## config.mk

```make
export PLATFORM = ihp-sg13g2
export DESIGN_NAME = mac_accum_ctrl_flat
export DESIGN_NICKNAME = d
export VERILOG_FILES = /design/src/rtl/mac_pkg.sv /design/src/rtl/mac_accum_ctrl_if.sv /design/src/rtl/adder_24bit.sv /design/src/rtl/mac_accum_ctrl.sv /design/src/flat_wrapper.sv
export SDC_FILE = /design/constraint.sdc
export NUM_CORES = 1
export LEC_CHECK = 0
export BUFFER_PORTS_ARGS = -buffer_cell sg13g2_buf_4
export CORE_MARGIN = 17
export CORE_UTILIZATION = 40
export CTS_CLUSTER_DIAMETER = 200
export DETAILED_ROUTE_END_ITERATION = 8
export GPL_TIMING_DRIVEN = 0
export SETUP_SLACK_MARGIN = 0.3
export SLEW_MARGIN = 20
export SYNTH_ARGS = -nofsm -noshare
export SYNTH_HDL_FRONTEND = slang
export SYNTH_SLANG_ARGS = --single-unit
```

## constraint.sdc

```tcl
create_clock -name clk -period 3.8 [get_ports clk]
set_input_delay 0.57 -clock clk [delete_from_list [all_inputs] [get_ports clk]]
set_output_delay 0.57 -clock clk [all_outputs]
set_load 0.01 [all_outputs]
```

## src/rtl/mac_pkg.sv

```systemverilog
// mac_pkg -- shared definitions for the MAC accumulation controller.
//   ACC_W        : accumulator width (fixed at 24 bits)
//   mac_state_e  : controller FSM state encoding (IDLE / ACCUM / DONE)
package mac_pkg;

  localparam int ACC_W = 24;

  typedef enum logic [1:0] {
    ST_IDLE  = 2'd0,
    ST_ACCUM = 2'd1,
    ST_DONE  = 2'd2
  } mac_state_e;

endpackage : mac_pkg

```

## src/rtl/mac_accum_ctrl_if.sv

```systemverilog
// mac_accum_ctrl_if -- control and product-stream bundle for mac_accum_ctrl.
//   start/len/abort     : run control from the host
//   prod_valid/prod     : product beat from the multiplier
//   prod_ready          : controller accepts a beat this cycle
//   acc_out/ovf         : registered accumulator and sticky carry-out
//   busy/done           : run in progress / one-cycle completion pulse
//
// Handshake: a product beat transfers on a rising clk edge where prod_valid
// and prod_ready are both high. prod_ready is a function of controller state
// only and never looks at prod_valid; the producer may hold prod_valid high
// for any number of cycles and must keep prod stable until the transfer.
interface mac_accum_ctrl_if #(
  parameter int CNT_W  = 8,
  parameter int PROD_W = 16
);
  import mac_pkg::*;

  logic              start;
  logic [CNT_W-1:0]  len;
  logic              abort;
  logic              prod_valid;
  logic [PROD_W-1:0] prod;
  logic              prod_ready;
  logic [ACC_W-1:0]  acc_out;
  logic              ovf;
  logic              busy;
  logic              done;

  // Host / producer side.
  modport master (
    output start, len, abort, prod_valid, prod,
    input  prod_ready, acc_out, ovf, busy, done
  );

  // Controller side.
  modport slave (
    input  start, len, abort, prod_valid, prod,
    output prod_ready, acc_out, ovf, busy, done
  );

endinterface : mac_accum_ctrl_if

```

## src/rtl/adder_24bit.sv

```systemverilog
// adder_24bit -- 24-bit ripple-carry adder used on the accumulator path.
//   a, b : addends
//   cin  : carry in
//   sum  : a + b + cin, low 24 bits
//   co   : carry out of bit 23
module adder_24bit
  import mac_pkg::*;
(
  input  logic [ACC_W-1:0] a,
  input  logic [ACC_W-1:0] b,
  input  logic             cin,
  output logic [ACC_W-1:0] sum,
  output logic             co
);

  always_comb begin
    logic carry;
    sum   = '0;
    carry = cin;
    for (int i = 0; i < ACC_W; i++) begin
      sum[i] = a[i] ^ b[i] ^ carry;
      carry  = (a[i] & b[i]) | (carry & (a[i] ^ b[i]));
    end
    co = carry;
  end

endmodule : adder_24bit

```

## src/rtl/mac_accum_ctrl.sv

```systemverilog
// mac_accum_ctrl -- accumulates a host-specified number of unsigned product
// beats into a 24-bit register with a sticky carry-out flag.
//   clk, rst_n : clock, asynchronous active-low reset
//   bus        : mac_accum_ctrl_if slave (start/len/abort, product stream,
//                acc_out/ovf/busy/done)
//   state_dbg  : current FSM state, for observation only
// A run starts in IDLE on start; len==0 completes immediately. Each accepted
// beat adds zext(prod) to the accumulator; the beat that drains the counter
// moves the FSM to DONE, which pulses done for one cycle and returns to IDLE.
// abort in ACCUM drops back to IDLE without a done pulse, keeping acc/ovf.
module mac_accum_ctrl
  import mac_pkg::*;
#(
  parameter int CNT_W  = 8,
  parameter int PROD_W = 16  // must be below ACC_W for the zero-extension
) (
  input  logic              clk,
  input  logic              rst_n,
  mac_accum_ctrl_if.slave   bus,
  output mac_state_e        state_dbg
);

  localparam int              PAD_W   = ACC_W - PROD_W;
  localparam logic [CNT_W-1:0] CNT_ONE = CNT_W'(1);

  mac_state_e       state_q, state_d;
  logic [ACC_W-1:0] acc_q, acc_d;
  logic             ovf_q, ovf_d;
  logic [CNT_W-1:0] cnt_q, cnt_d;

  logic [ACC_W-1:0] prod_ext;
  logic [ACC_W-1:0] sum;
  logic             carry_out;
  logic             in_accum;
  logic             beat_accept;

  assign prod_ext = {{PAD_W{1'b0}}, bus.prod};

  adder_24bit u_adder (
    .a   (acc_q),
    .b   (prod_ext),
    .cin (1'b0),
    .sum (sum),
    .co  (carry_out)
  );

  assign in_accum = (state_q == ST_ACCUM);
  // abort takes priority over a beat presented in the same cycle.
  assign beat_accept = in_accum && bus.prod_valid && !bus.abort;

  always_comb begin
    state_d = state_q;
    acc_d   = acc_q;
    ovf_d   = ovf_q;
    cnt_d   = cnt_q;
    case (state_q)
      ST_IDLE: begin
        if (bus.start) begin
          acc_d = '0;
          ovf_d = 1'b0;
          if (bus.len != '0) begin
            cnt_d   = bus.len;
            state_d = ST_ACCUM;
          end else begin
            state_d = ST_DONE;
          end
        end
      end
      ST_ACCUM: begin
        if (bus.abort) begin
          state_d = ST_IDLE;
        end else if (beat_accept) begin
          acc_d = sum;
          ovf_d = ovf_q | carry_out;
          cnt_d = cnt_q - CNT_ONE;
          if (cnt_q == CNT_ONE) begin
            state_d = ST_DONE;
          end
        end
      end
      ST_DONE: begin
        state_d = ST_IDLE;
      end
      default: begin
        state_d = ST_IDLE;
      end
    endcase
  end

  always_ff @(posedge clk or negedge rst_n) begin
    if (!rst_n) begin
      state_q <= ST_IDLE;
      acc_q   <= '0;
      ovf_q   <= 1'b0;
      cnt_q   <= '0;
    end else begin
      state_q <= state_d;
      acc_q   <= acc_d;
      ovf_q   <= ovf_d;
      cnt_q   <= cnt_d;
    end
  end

  // All outputs are decoded from registers, so reset clears them at once.
  assign bus.prod_ready = in_accum;
  assign bus.busy       = in_accum;
  assign bus.done       = (state_q == ST_DONE);
  assign bus.acc_out    = acc_q;
  assign bus.ovf        = ovf_q;
  assign state_dbg      = state_q;

endmodule : mac_accum_ctrl

```

## src/flat_wrapper.sv

```systemverilog
// flat-port wrapper written by rule: the top's interface ports become plain ports
module mac_accum_ctrl_flat import mac_pkg::*;
#(
  parameter int CNT_W  = 8,
  parameter int PROD_W = 16                                               
)
  (clk, rst_n, state_dbg, bus_start, bus_len, bus_abort, bus_prod_valid, bus_prod, bus_prod_ready, bus_acc_out, bus_ovf, bus_busy, bus_done);
  mac_accum_ctrl_if #(.CNT_W(CNT_W), .PROD_W(PROD_W)) bus_i ();
  input  logic clk;
  input  logic rst_n;
  output mac_state_e state_dbg;
  input wire logic [$bits(bus_i.start)-1:0] bus_start;
  input wire logic [$bits(bus_i.len)-1:0] bus_len;
  input wire logic [$bits(bus_i.abort)-1:0] bus_abort;
  input wire logic [$bits(bus_i.prod_valid)-1:0] bus_prod_valid;
  input wire logic [$bits(bus_i.prod)-1:0] bus_prod;
  output wire logic [$bits(bus_i.prod_ready)-1:0] bus_prod_ready;
  output wire logic [$bits(bus_i.acc_out)-1:0] bus_acc_out;
  output wire logic [$bits(bus_i.ovf)-1:0] bus_ovf;
  output wire logic [$bits(bus_i.busy)-1:0] bus_busy;
  output wire logic [$bits(bus_i.done)-1:0] bus_done;
  assign bus_i.start = bus_start;
  assign bus_i.len = bus_len;
  assign bus_i.abort = bus_abort;
  assign bus_i.prod_valid = bus_prod_valid;
  assign bus_i.prod = bus_prod;
  assign bus_prod_ready = bus_i.prod_ready;
  assign bus_acc_out = bus_i.acc_out;
  assign bus_ovf = bus_i.ovf;
  assign bus_busy = bus_i.busy;
  assign bus_done = bus_i.done;
  mac_accum_ctrl #(.CNT_W(CNT_W), .PROD_W(PROD_W)) u_core (.clk(clk), .rst_n(rst_n), .bus(bus_i), .state_dbg(state_dbg));
endmodule
```

==> flow_metrics.tcl, run 1 <==
set metrics [dict create \
    status "complete, no violations" \
    holdBufCountCts 0 \
    postLayoutCoreUtil 0.515 \
    antennaDiodeCount 0 \
    power_frac_comb 0.382 \
    start_util 0.420 \
    die_h_um 145 \
    grt_usage 0.0741 \
    dieArea_um2 20900 \
    clockRootBuffer "buf_4" \
    synthCells 364 \
    cts_htree_levels 3 \
    power.share.switching 0.332 \
    core_um2 11600 \
    synth_top_area_cell "dfrbpq_1" \
    intPower_uw 1010 \
    numCtsBuffers 9 \
    tightest_slew_ns 0.394 \
    cts_tree "built" \
    wire_per_inst_um 24.6 \
    fin_worst_skew_ns 0.00714 \
    synth_common_cells "o21ai_1 (46), nand2_1 (37), dfrbpq_1 (35)" \
    seq_area_frac_synth 0.351 \
    r2r-end "u_core.cnt_q[6]" \
    rrSetupSlack_ns 1.87 \
    ios 59 \
    avgViaCountPerCell 6.27 \
    portBuffers 56 \
    pre_cts_ws_ns 1.60 \
    postCtsSetupRepairBufs 0 \
    power_density_nw_per_um2 252 \
    cp-end-kind "flop" \
    metal3_length_um 4900 \
    total_power_uw 1510 \
    tap-cell-count 0 \
    final-setup-viol-count 0 \
    relSlewSlack 0.843 \
    dr.first_iter.drc_count 172 \
    syn2layout_area_growth_pct 22.5 \
    yosysWarningCount 1 \
    r2r-start "u_core.state_dbg[0]" \
    grt_overflow 0 \
    dpl_cell_area_um2 5830 \
    critPathMaxFanout 8 \
    cap_violations 0 \
    synth.avg_cell_area_um2 13.4 \
    die_w_um 145 \
    fin_area_um2 5990 \
    path_clk_slew_ns 0.04 \
    synth_top_area_share 0.351 \
    slew_viol_final 0 \
    place_hpwl_um 8780 \
    required_ns 3.89 \
    wl_metal2_um 5900 \
    finalHoldViolations 0 \
    drtAntennaViolNets 0 \
    synth_area_um2 4890 \
    post-route-period-util 0.509 \
    hold_path_class "reg2reg" \
    tns_ns 0 \
    maxUsedRoutingLayer "Metal4" \
    cp-startpoint "bus_prod[0]" \
    postCtsResizedCells 0 \
    p_clk_frac 0.125 \
    grt_setup_unrepaired "false" \
    fin_crit_ns 1.94 \
    ir_drop_v 0.00224 \
    wirelength_um 11100 \
    vias 2835 \
    gp_congestion 0.509 \
    cp.arrival_ns 2.02 \
    worstSetupEndpoint "u_core.bus.acc_out[15]" \
    drv_fanout 0 \
    first_global_vias 2873 \
    clock-sinks 35 \
    setup_ws_ns 1.86 \
    syn-num-nets 393 \
    grt_max_degree 9 \
    core.rowCount 28 \
    crit_type "in2reg" \
    drc_errors 0 \
    p_seq_frac 0.493 \
    p_leak_uw 0.386 \
    rr_worst_depth 10 \
    yosys.cell_count.top_type "o21ai_1" \
    cp-start-kind "primary input" \
    fin_nets 478 \
    wl_metal4_um 333 \
    ys_seq_elements 35 \
    power.net_switching_uw 502 \
    drive_gt1_frac 0.173 \
    grt_pass1_wl_um 18000 \
    synthTopCellsByArea "dfrbpq_1 (35%), o21ai_1 (8.5%), a21oi_1 (5.6%)" \
    clk-insertion-delay-late_ns 0.23 \
    firstDrtPassIters 4 \
    yosysUniqueCellTypes 32 \
    grt_antenna_before_repair 0 \
    fmax_ghz 0.517 \
    synth-main-ff-cell "dfrbpq_1" \
    cts_buffer_depth 2 \
]
==> layout make-up <==
class | count | area, um^2
fill | 685 | 5640
timing repair buffer | 74 | 943
buffer | 14 | 151
multi-input combinational | 296 | 2920
clock inverter | 5 | 27.2
clock buffer | 9 | 131
sequential | 35 | 1710
inverter | 19 | 103
==> worst min path at each step <==
stage / start / endpoint / slack (ns) / depth (start not counted)
after global routing: u_core.bus.ovf / u_core.bus.ovf / 0.33 / 1
after CTS: u_core.cnt_q[7] / u_core.cnt_q[7] / 0.32 / 2
after floorplan: u_core.cnt_q[7] / u_core.cnt_q[7] / 0.28 / 2
after global placement: u_core.state_dbg[1] / u_core.state_dbg[1] / 0.29 / 1
final: u_core.cnt_q[7] / u_core.cnt_q[7] / 0.31 / 2
after detailed placement: u_core.cnt_q[5] / u_core.cnt_q[5] / 0.31 / 2
==> routing by layer <==
metal | GRT usage | up-vias
Metal5 | 0 | -
Metal4 | 0.000219 | 0
Metal3 | 0.116 | 67
Metal2 | 0.189 | 1260
Metal1 | - | 1508
==> power groups by stage <==
stage,clock network [uW],registers [uW],logic (uW)
floorplan,0,744,341
global placement,0,750,548
detailed placement,0,751,578
CTS,193,744,581
global route,210,758,644
finish,188,744,577
==> per-stage QoR <==
step / std cells / hold slack, ns
2_1_floorplan: 364 / 0.280
3_3_place_gp: 420 / 0.291
3_5_place_dp: 438 / 0.305
4_1_cts: 452 / 0.318
5_1_grt: 452 / 0.334
6_report: 452 / 0.313
==> sequential cells by signal (all words and copies together) (netlist names) <==
register,count
u_core.cnt_q,8
u_core.state_dbg,2
u_core.bus.ovf,1
u_core.bus.acc_out,24
==> cells in the final DEF, fill, tap and decap left out, types with 2 or more instances in the layout <==
| cell type | instances |
|---|---|
| xnor2_1 | 11 |
| nand2_1 | 37 |
| a22oi_1 | 7 |
| a21oi_2 | 4 |
| or3_1 | 6 |
| and2_1 | 18 |
| nand2b_1 | 9 |
| nand3b_1 | 3 |
| a21oi_1 | 30 |
| buf_1 | 25 |
| buf_2 | 2 |
| inv_1 | 24 |
| a221oi_1 | 12 |
| nor4_1 | 4 |
| nor2b_1 | 3 |
| dfrbpq_1 | 35 |
| or4_1 | 4 |
| a21o_1 | 12 |
| nor3_1 | 21 |
| buf_4 | 69 |
| nor2_1 | 24 |
| nand3_1 | 19 |
| nand4_1 | 7 |
| xor2_1 | 6 |
| o21ai_1 | 46 |
| or2_1 | 8 |
==> cell families (layout without fill, tap and decap cells) <==
| logic type | after synthesis | count (layout) | share of synthesized area |
|---|---|---|---|
| AOI/OAI and AO/OA | 111 | 111 | 0.235 |
| xor gates and xnor gates | 17 | 17 | 0.0505 |
| buffers and inverters | 33 | 121 | 0.0520 |
| DFF | 35 | 35 | 0.351 |
| muxes | 1 | 1 | 0.00371 |
| and+or+nand+nor | 167 | 167 | 0.308 |
==> critical path, cell delays in order <==
cell	delay [ns]
buf_4	0.08
nand3_1	0.13
a221oi_1	0.26
nand2b_1	0.13
a22oi_1	0.09
buf_4	0.12
a221oi_1	0.22
nand2_1	0.12
a221oi_1	0.16
nand4_1	0.14
No activity file was read; power rests on OpenSTA's default activity.
==> run 2, diff against run 1 <==
==> constraint.sdc (replaced) <==
create_clock -name clk -period 1.95 [get_ports clk]
set_input_delay 0.2925 -clock clk [delete_from_list [all_inputs] [get_ports clk]]
set_output_delay 0.2925 -clock clk [all_outputs]
set_load 0.01 [all_outputs]
==> flow_metrics.tcl, run 2 (same netlist as run 1, synthesis figures left out) <==
set metrics [dict create \
    vias 2966 \
    cap_violations 0 \
    p_leak_uw 0.369 \
    dp.cells 438 \
    drc_errors 0 \
    fin_worst_skew_ns 0.00752 \
    rrSetupSlack_ns 0.35 \
    cp.arrival_ns 1.72 \
    critPathMaxFanout 6 \
    rr_worst_depth 10 \
    finalHoldViolations 0 \
    firstDrtPassIters 4 \
    crit_type "reg2reg" \
    largest_register_ffs 24 \
    cts_htree_levels 3 \
    fmax_ghz 0.625 \
    clockRootBuffer "buf_4" \
    wire_per_inst_um 23.9 \
    wl_metal4_um 522 \
    grt_antenna_before_repair 0 \
    cp-end-kind "flop" \
    final_cell_mix "buf_4 (71), buf_1 (51), o21ai_1 (46)" \
    path_clk_slew_ns 0.05 \
    drv_fanout 0 \
    cts_tree "built" \
    tightest_slew_ns 0.281 \
    dieArea_um2 20900 \
    hold_path_class "in2reg" \
    grt_pass1_wl_um 18300 \
    die_h_um 145 \
    place_hpwl_um 8780 \
    postLayoutCoreUtil 0.542 \
    hold_depth 3 \
    antennaDiodeCount 0 \
    slowest_delay_ns 0.26 \
    status "complete, no violations" \
    metal3_length_um 4970 \
    r2r-start "u_core.bus.acc_out[2]" \
    ios 59 \
    wirelength_um 11600 \
    grt_setup_unrepaired "true" \
    gp_congestion 0.509 \
    drive_gt1_frac 0.204 \
    clk-insertion-delay-late_ns 0.23 \
    tap-cell-count 0 \
    die_w_um 145 \
    slew_viol_final 0 \
    grt_max_degree 9 \
    final-setup-viol-count 0 \
    grt_usage 0.0752 \
    core_um2 11600 \
    fin_cells 485 \
    power_density_nw_per_um2 488 \
    grt_overflow 0 \
    final_common_cell "buf_4" \
    first_global_vias 2921 \
    cp-start-kind "flop" \
    syn2layout_area_growth_pct 29.1 \
    portBuffers 56 \
    avgViaCountPerCell 6.12 \
    cts_buffer_depth 2 \
    numCtsBuffers 9 \
    core.rowCount 28 \
    ir_drop_v 0.00439 \
    post-route-period-util 0.820 \
    crit_slowest_cell "a221oi_1" \
    start_util 0.420 \
    relSlewSlack 0.888 \
    fin_nets 511 \
    min_from "bus_prod[0]" \
    drtAntennaViolNets 0 \
    dr.first_iter.drc_count 215 \
    clock-sinks 35 \
    r2r-end "u_core.bus.acc_out[6]" \
    fin_crit_ns 1.60 \
    fillers 674 \
    whs_endpoint "u_core.bus.acc_out[0]" \
    crit_path_cell_trace "a21oi_1, a221oi_1, buf_1, buf_2, a221oi_1, a21oi_2, o21ai_1, xor2_1, a21o_1, a21o_1" \
    required_ns 2.07 \
    wl_metal2_um 6070 \
]
==> run 2: changes by cell type in the layout (fill, tap and decap cells not counted), sizes merged <==
cell	before	now
buf	97	130
==> run 2: worst max-delay path by stage <==
| stage | startpoint | to | slack, ns | cells after the start |
|---|---|---|---|---|
| 6_report | u_core.bus.acc_out[2] | u_core.bus.acc_out[6] | 0.35 | 10 |
| 5_1_grt | u_core.bus.acc_out[2] | u_core.bus.acc_out[15] | 0.23 | 9 |
| 4_1_cts | u_core.bus.acc_out[6] | u_core.bus.acc_out[15] | 0.31 | 9 |
| 3_5_place_dp | u_core.state_dbg[1] | u_core.bus.acc_out[10] | -0.004 | 10 |
| 3_3_place_gp | bus_prod[0] | u_core.bus.acc_out[15] | 0.09 | 10 |
| 2_1_floorplan | bus_prod[0] | u_core.bus.acc_out[14] | 0.40 | 9 |
==> run 2: per-stage QoR <==
stage	setup slack (ns)	power (uW)	TNS [ns]	hold slack (ns)	instance area [um^2]
3_3_place_gp	0.0905	2530	0	0.291	5700
6_report	0.351	3080	0	0.255	6310
2_1_floorplan	0.398	2110	0	0.280	4890
3_5_place_dp	-0.00367	2590	-0.00596	0.305	5830
5_1_grt	0.227	3280	0	0.254	6310
4_1_cts	0.313	3000	0	0.239	6100
==> run 2: metal layers <==
metal / track usage / vias to the layer above / part of all wire
Metal5: 0 / - / 0.0016
Metal4: 0.000219 / 2 / 0.045
Metal3: 0.118 / 83 / 0.43
Metal2: 0.192 / 1312 / 0.52
Metal1: - / 1569 / -
==> run 2: critical path: cells and delay by family, from the launching register on <==
family,cells,cell delay [ns]
XOR/XNOR,1,0.16
AO/OA/AOI/OAI,7,0.95
buffers and inverters,2,0.17
flip-flops,1,0.23
==> run 2: cell type report <==
class | count | area, um^2 | area share
plain buffers | 14 | 151 | 0.0239
flip-flops and latches | 35 | 1730 | 0.274
repair buffers | 107 | 1220 | 0.194
inverters | 19 | 103 | 0.0164
multi-input cells | 296 | 2950 | 0.467
clock buffers | 9 | 131 | 0.0207
clock inverters | 5 | 27.2 | 0.00431
==> run 2: report_power, final <==
group	switching (uW)	internal (uW)	total, uW
combinational	665	600	1270
sequential	166	1280	1450
clock	188	177	365
==> run 2: timing repair <==
item,in CTS,in global routing
pin swaps,8,22
hold buffers,0,0
setup buffers,11,22
gates resized for setup,9,14
endpoints found under the setup margin,31,18
==> run 3, diff against run 2 <==
==> constraint.sdc (replaced) <==
create_clock -name clk -period 1.55 [get_ports clk]
set_input_delay 0.2325 -clock clk [delete_from_list [all_inputs] [get_ports clk]]
set_output_delay 0.2325 -clock clk [all_outputs]
set_load 0.01 [all_outputs]
==> flow_metrics.tcl, run 3 (same netlist as run 1, synthesis figures left out) <==
set metrics [dict create \
    status "finished with violations" \
    violations "setup timing" \
    gp_congestion 0.495 \
    cp-start-kind "flop" \
    dieArea_um2 20900 \
    start_util 0.420 \
    antennaDiodeCount 0 \
    fillers 636 \
    syn2layout_area_growth_pct 45.9 \
    crit_type "reg2reg" \
    final_common_cell "buf_1" \
    clock-sinks 35 \
    wl_metal4_um 597 \
    fin_crit_ns 1.61 \
    rr_worst_depth 12 \
    hold_path_class "in2reg" \
    r2r-start "u_core.bus.acc_out[6]" \
    holdBufCountCts 0 \
    power_density_nw_per_um2 612 \
    final_cell_mix "buf_1 (72), buf_4 (67), o21ai_1 (46)" \
    setup_ws_ns -0.0626 \
    die_h_um 145 \
    slowest_delay_ns 0.22 \
    clockRootBuffer "buf_4" \
    hold_depth 3 \
    core_um2 11600 \
    critPathMaxFanout 5 \
    relSlewSlack 0.862 \
    vias 3253 \
    total_power_uw 4370 \
    whs_ns 0.194 \
    cp.arrival_ns 1.73 \
    clk-insertion-delay-late_ns 0.23 \
    wirelength_um 12600 \
    dr.first_iter.drc_count 260 \
    required_ns 1.66 \
    postLayoutCoreUtil 0.613 \
    grt_pass1_wl_um 19400 \
    multi_input_area_um2 3010 \
    core.rowCount 28 \
    largest_register_ffs 24 \
    drtAntennaViolNets 0 \
    crit_path_cell_trace "xnor2_1, or4_1, nor4_2, a22oi_1, buf_4, buf_2, a21oi_2, buf_2, a21oi_2, buf_1, mux2_1, nand2_2" \
    path_buf_inv 4 \
    ios 59 \
    path_clk_slew_ns 0.05 \
    ir_drop_v 0.00824 \
    crit_slowest_cell "or4_1" \
    place_hpwl_um 8710 \
    min_from "bus_prod[0]" \
    cap_violations 0 \
    grt_setup_unrepaired "true" \
    fin_nets 555 \
    fin_worst_skew_ns 0.00799 \
    die_w_um 145 \
    register_area_um2 1740 \
    avgViaCountPerCell 6.14 \
    rrSetupSlack_ns -0.06 \
    cts_htree_levels 3 \
    finalHoldViolations 0 \
    wl_metal2_um 6680 \
    wire_per_inst_um 23.8 \
    cp-end-kind "flop" \
    fmax_ghz 0.620 \
    r2r-end "u_core.bus.acc_out[23]" \
    tns_ns -0.380 \
    cts_buffer_depth 2 \
    post-route-period-util 1.04 \
    first_global_vias 3051 \
    metal3_length_um 5320 \
    slew_viol_final 0 \
    crit_family "buffers and inverters" \
    final-setup-viol-count 13 \
    drc_errors 0 \
    tightest_slew_ns 0.347 \
    grt_overflow 0 \
    drive_gt1_frac 0.266 \
    drv_fanout 0 \
    firstDrtPassIters 4 \
    portBuffers 56 \
    tap-cell-count 0 \
    p_leak_uw 0.334 \
    cts_tree "built" \
    whs_endpoint "u_core.bus.acc_out[0]" \
    grt_max_degree 9 \
    numCtsBuffers 9 \
    grt_usage 0.0797 \
    grt_antenna_before_repair 0 \
]
==> run 3: changes by cell type in the layout (fill, tap and decap cells not counted), moves of 3 or more <==
cell and delta:
buf_2 +10, buf_8 +12, nand2_1 -3, buf_1 +21
nand2_2 +3, dfrbpq_2 +4, dfrbpq_1 -4, buf_4 -4
a21oi_2 +5, buf_16 +6, a21oi_1 -5
==> run 3: power breakdown <==
part / total (uW) / switching (uW) / internal, uW
sequential: 1840 / 216 / 1620
combinational: 2070 / 965 / 1110
clock: 461 / 231 / 230
total: 4370 / 1410 / 2960
==> run 3: worst reg2reg max path: stages (launching register included) <==
cell and delay [ns]:
dfrbpq_2 0.21, xnor2_1 0.10, or4_1 0.22, nor4_2 0.10
a22oi_1 0.10, buf_4 0.10, buf_2 0.08, a21oi_2 0.08
buf_2 0.11, a21oi_2 0.10, buf_1 0.10, mux2_1 0.15
nand2_2 0.05
==> run 3: layout make-up <==
type | instances | area share
multi-input cells | 296 | 0.422
repair buffers | 151 | 0.262
clock inverters | 5 | 0.00382
plain buffers | 14 | 0.0333
inverters | 19 | 0.0163
flip-flops and latches | 35 | 0.243
clock buffers | 10 | 0.0193
==> run 3: how the worst max path moves through the flow <==
stage,startpoint,to,cells after the start
after global routing,u_core.bus.acc_out[0],u_core.bus.acc_out[23],12
after CTS,u_core.bus.acc_out[4],u_core.bus.acc_out[14],10
final,u_core.bus.acc_out[6],u_core.bus.acc_out[23],12
after floorplan,bus_prod[0],u_core.bus.acc_out[15],9
after global placement,bus_prod[0],u_core.bus.acc_out[15],10
after detailed placement,bus_prod[0],u_core.bus.acc_out[19],11
==> run 3: metal layers <==
metal / up-vias / share of wire / global-route usage
Metal5: - / 0 / 0
Metal3: 109 / 0.42 / 0.120
Metal2: 1473 / 0.53 / 0.209
Metal4: 0 / 0.047 / 0.00175
Metal1: 1671 / - / -
==> run 3: per-stage QoR <==
step	instances	setup WS, ns	instance area, um^2
after floorplan	364	0.0928	4930
after global placement	420	-0.212	5740
after detailed placement	438	-0.200	5870
after CTS	510	0.0117	6580
after global routing	530	-0.164	7130
final	530	-0.0626	7130
==> run 3: what timing repair did <==
action | 4_1_cts | 5_1_grt
resized for setup | 25 | 58
setup buffers | 57 | 20
pin swaps | 35 | 41
endpoints found under the setup margin | 35 | 36
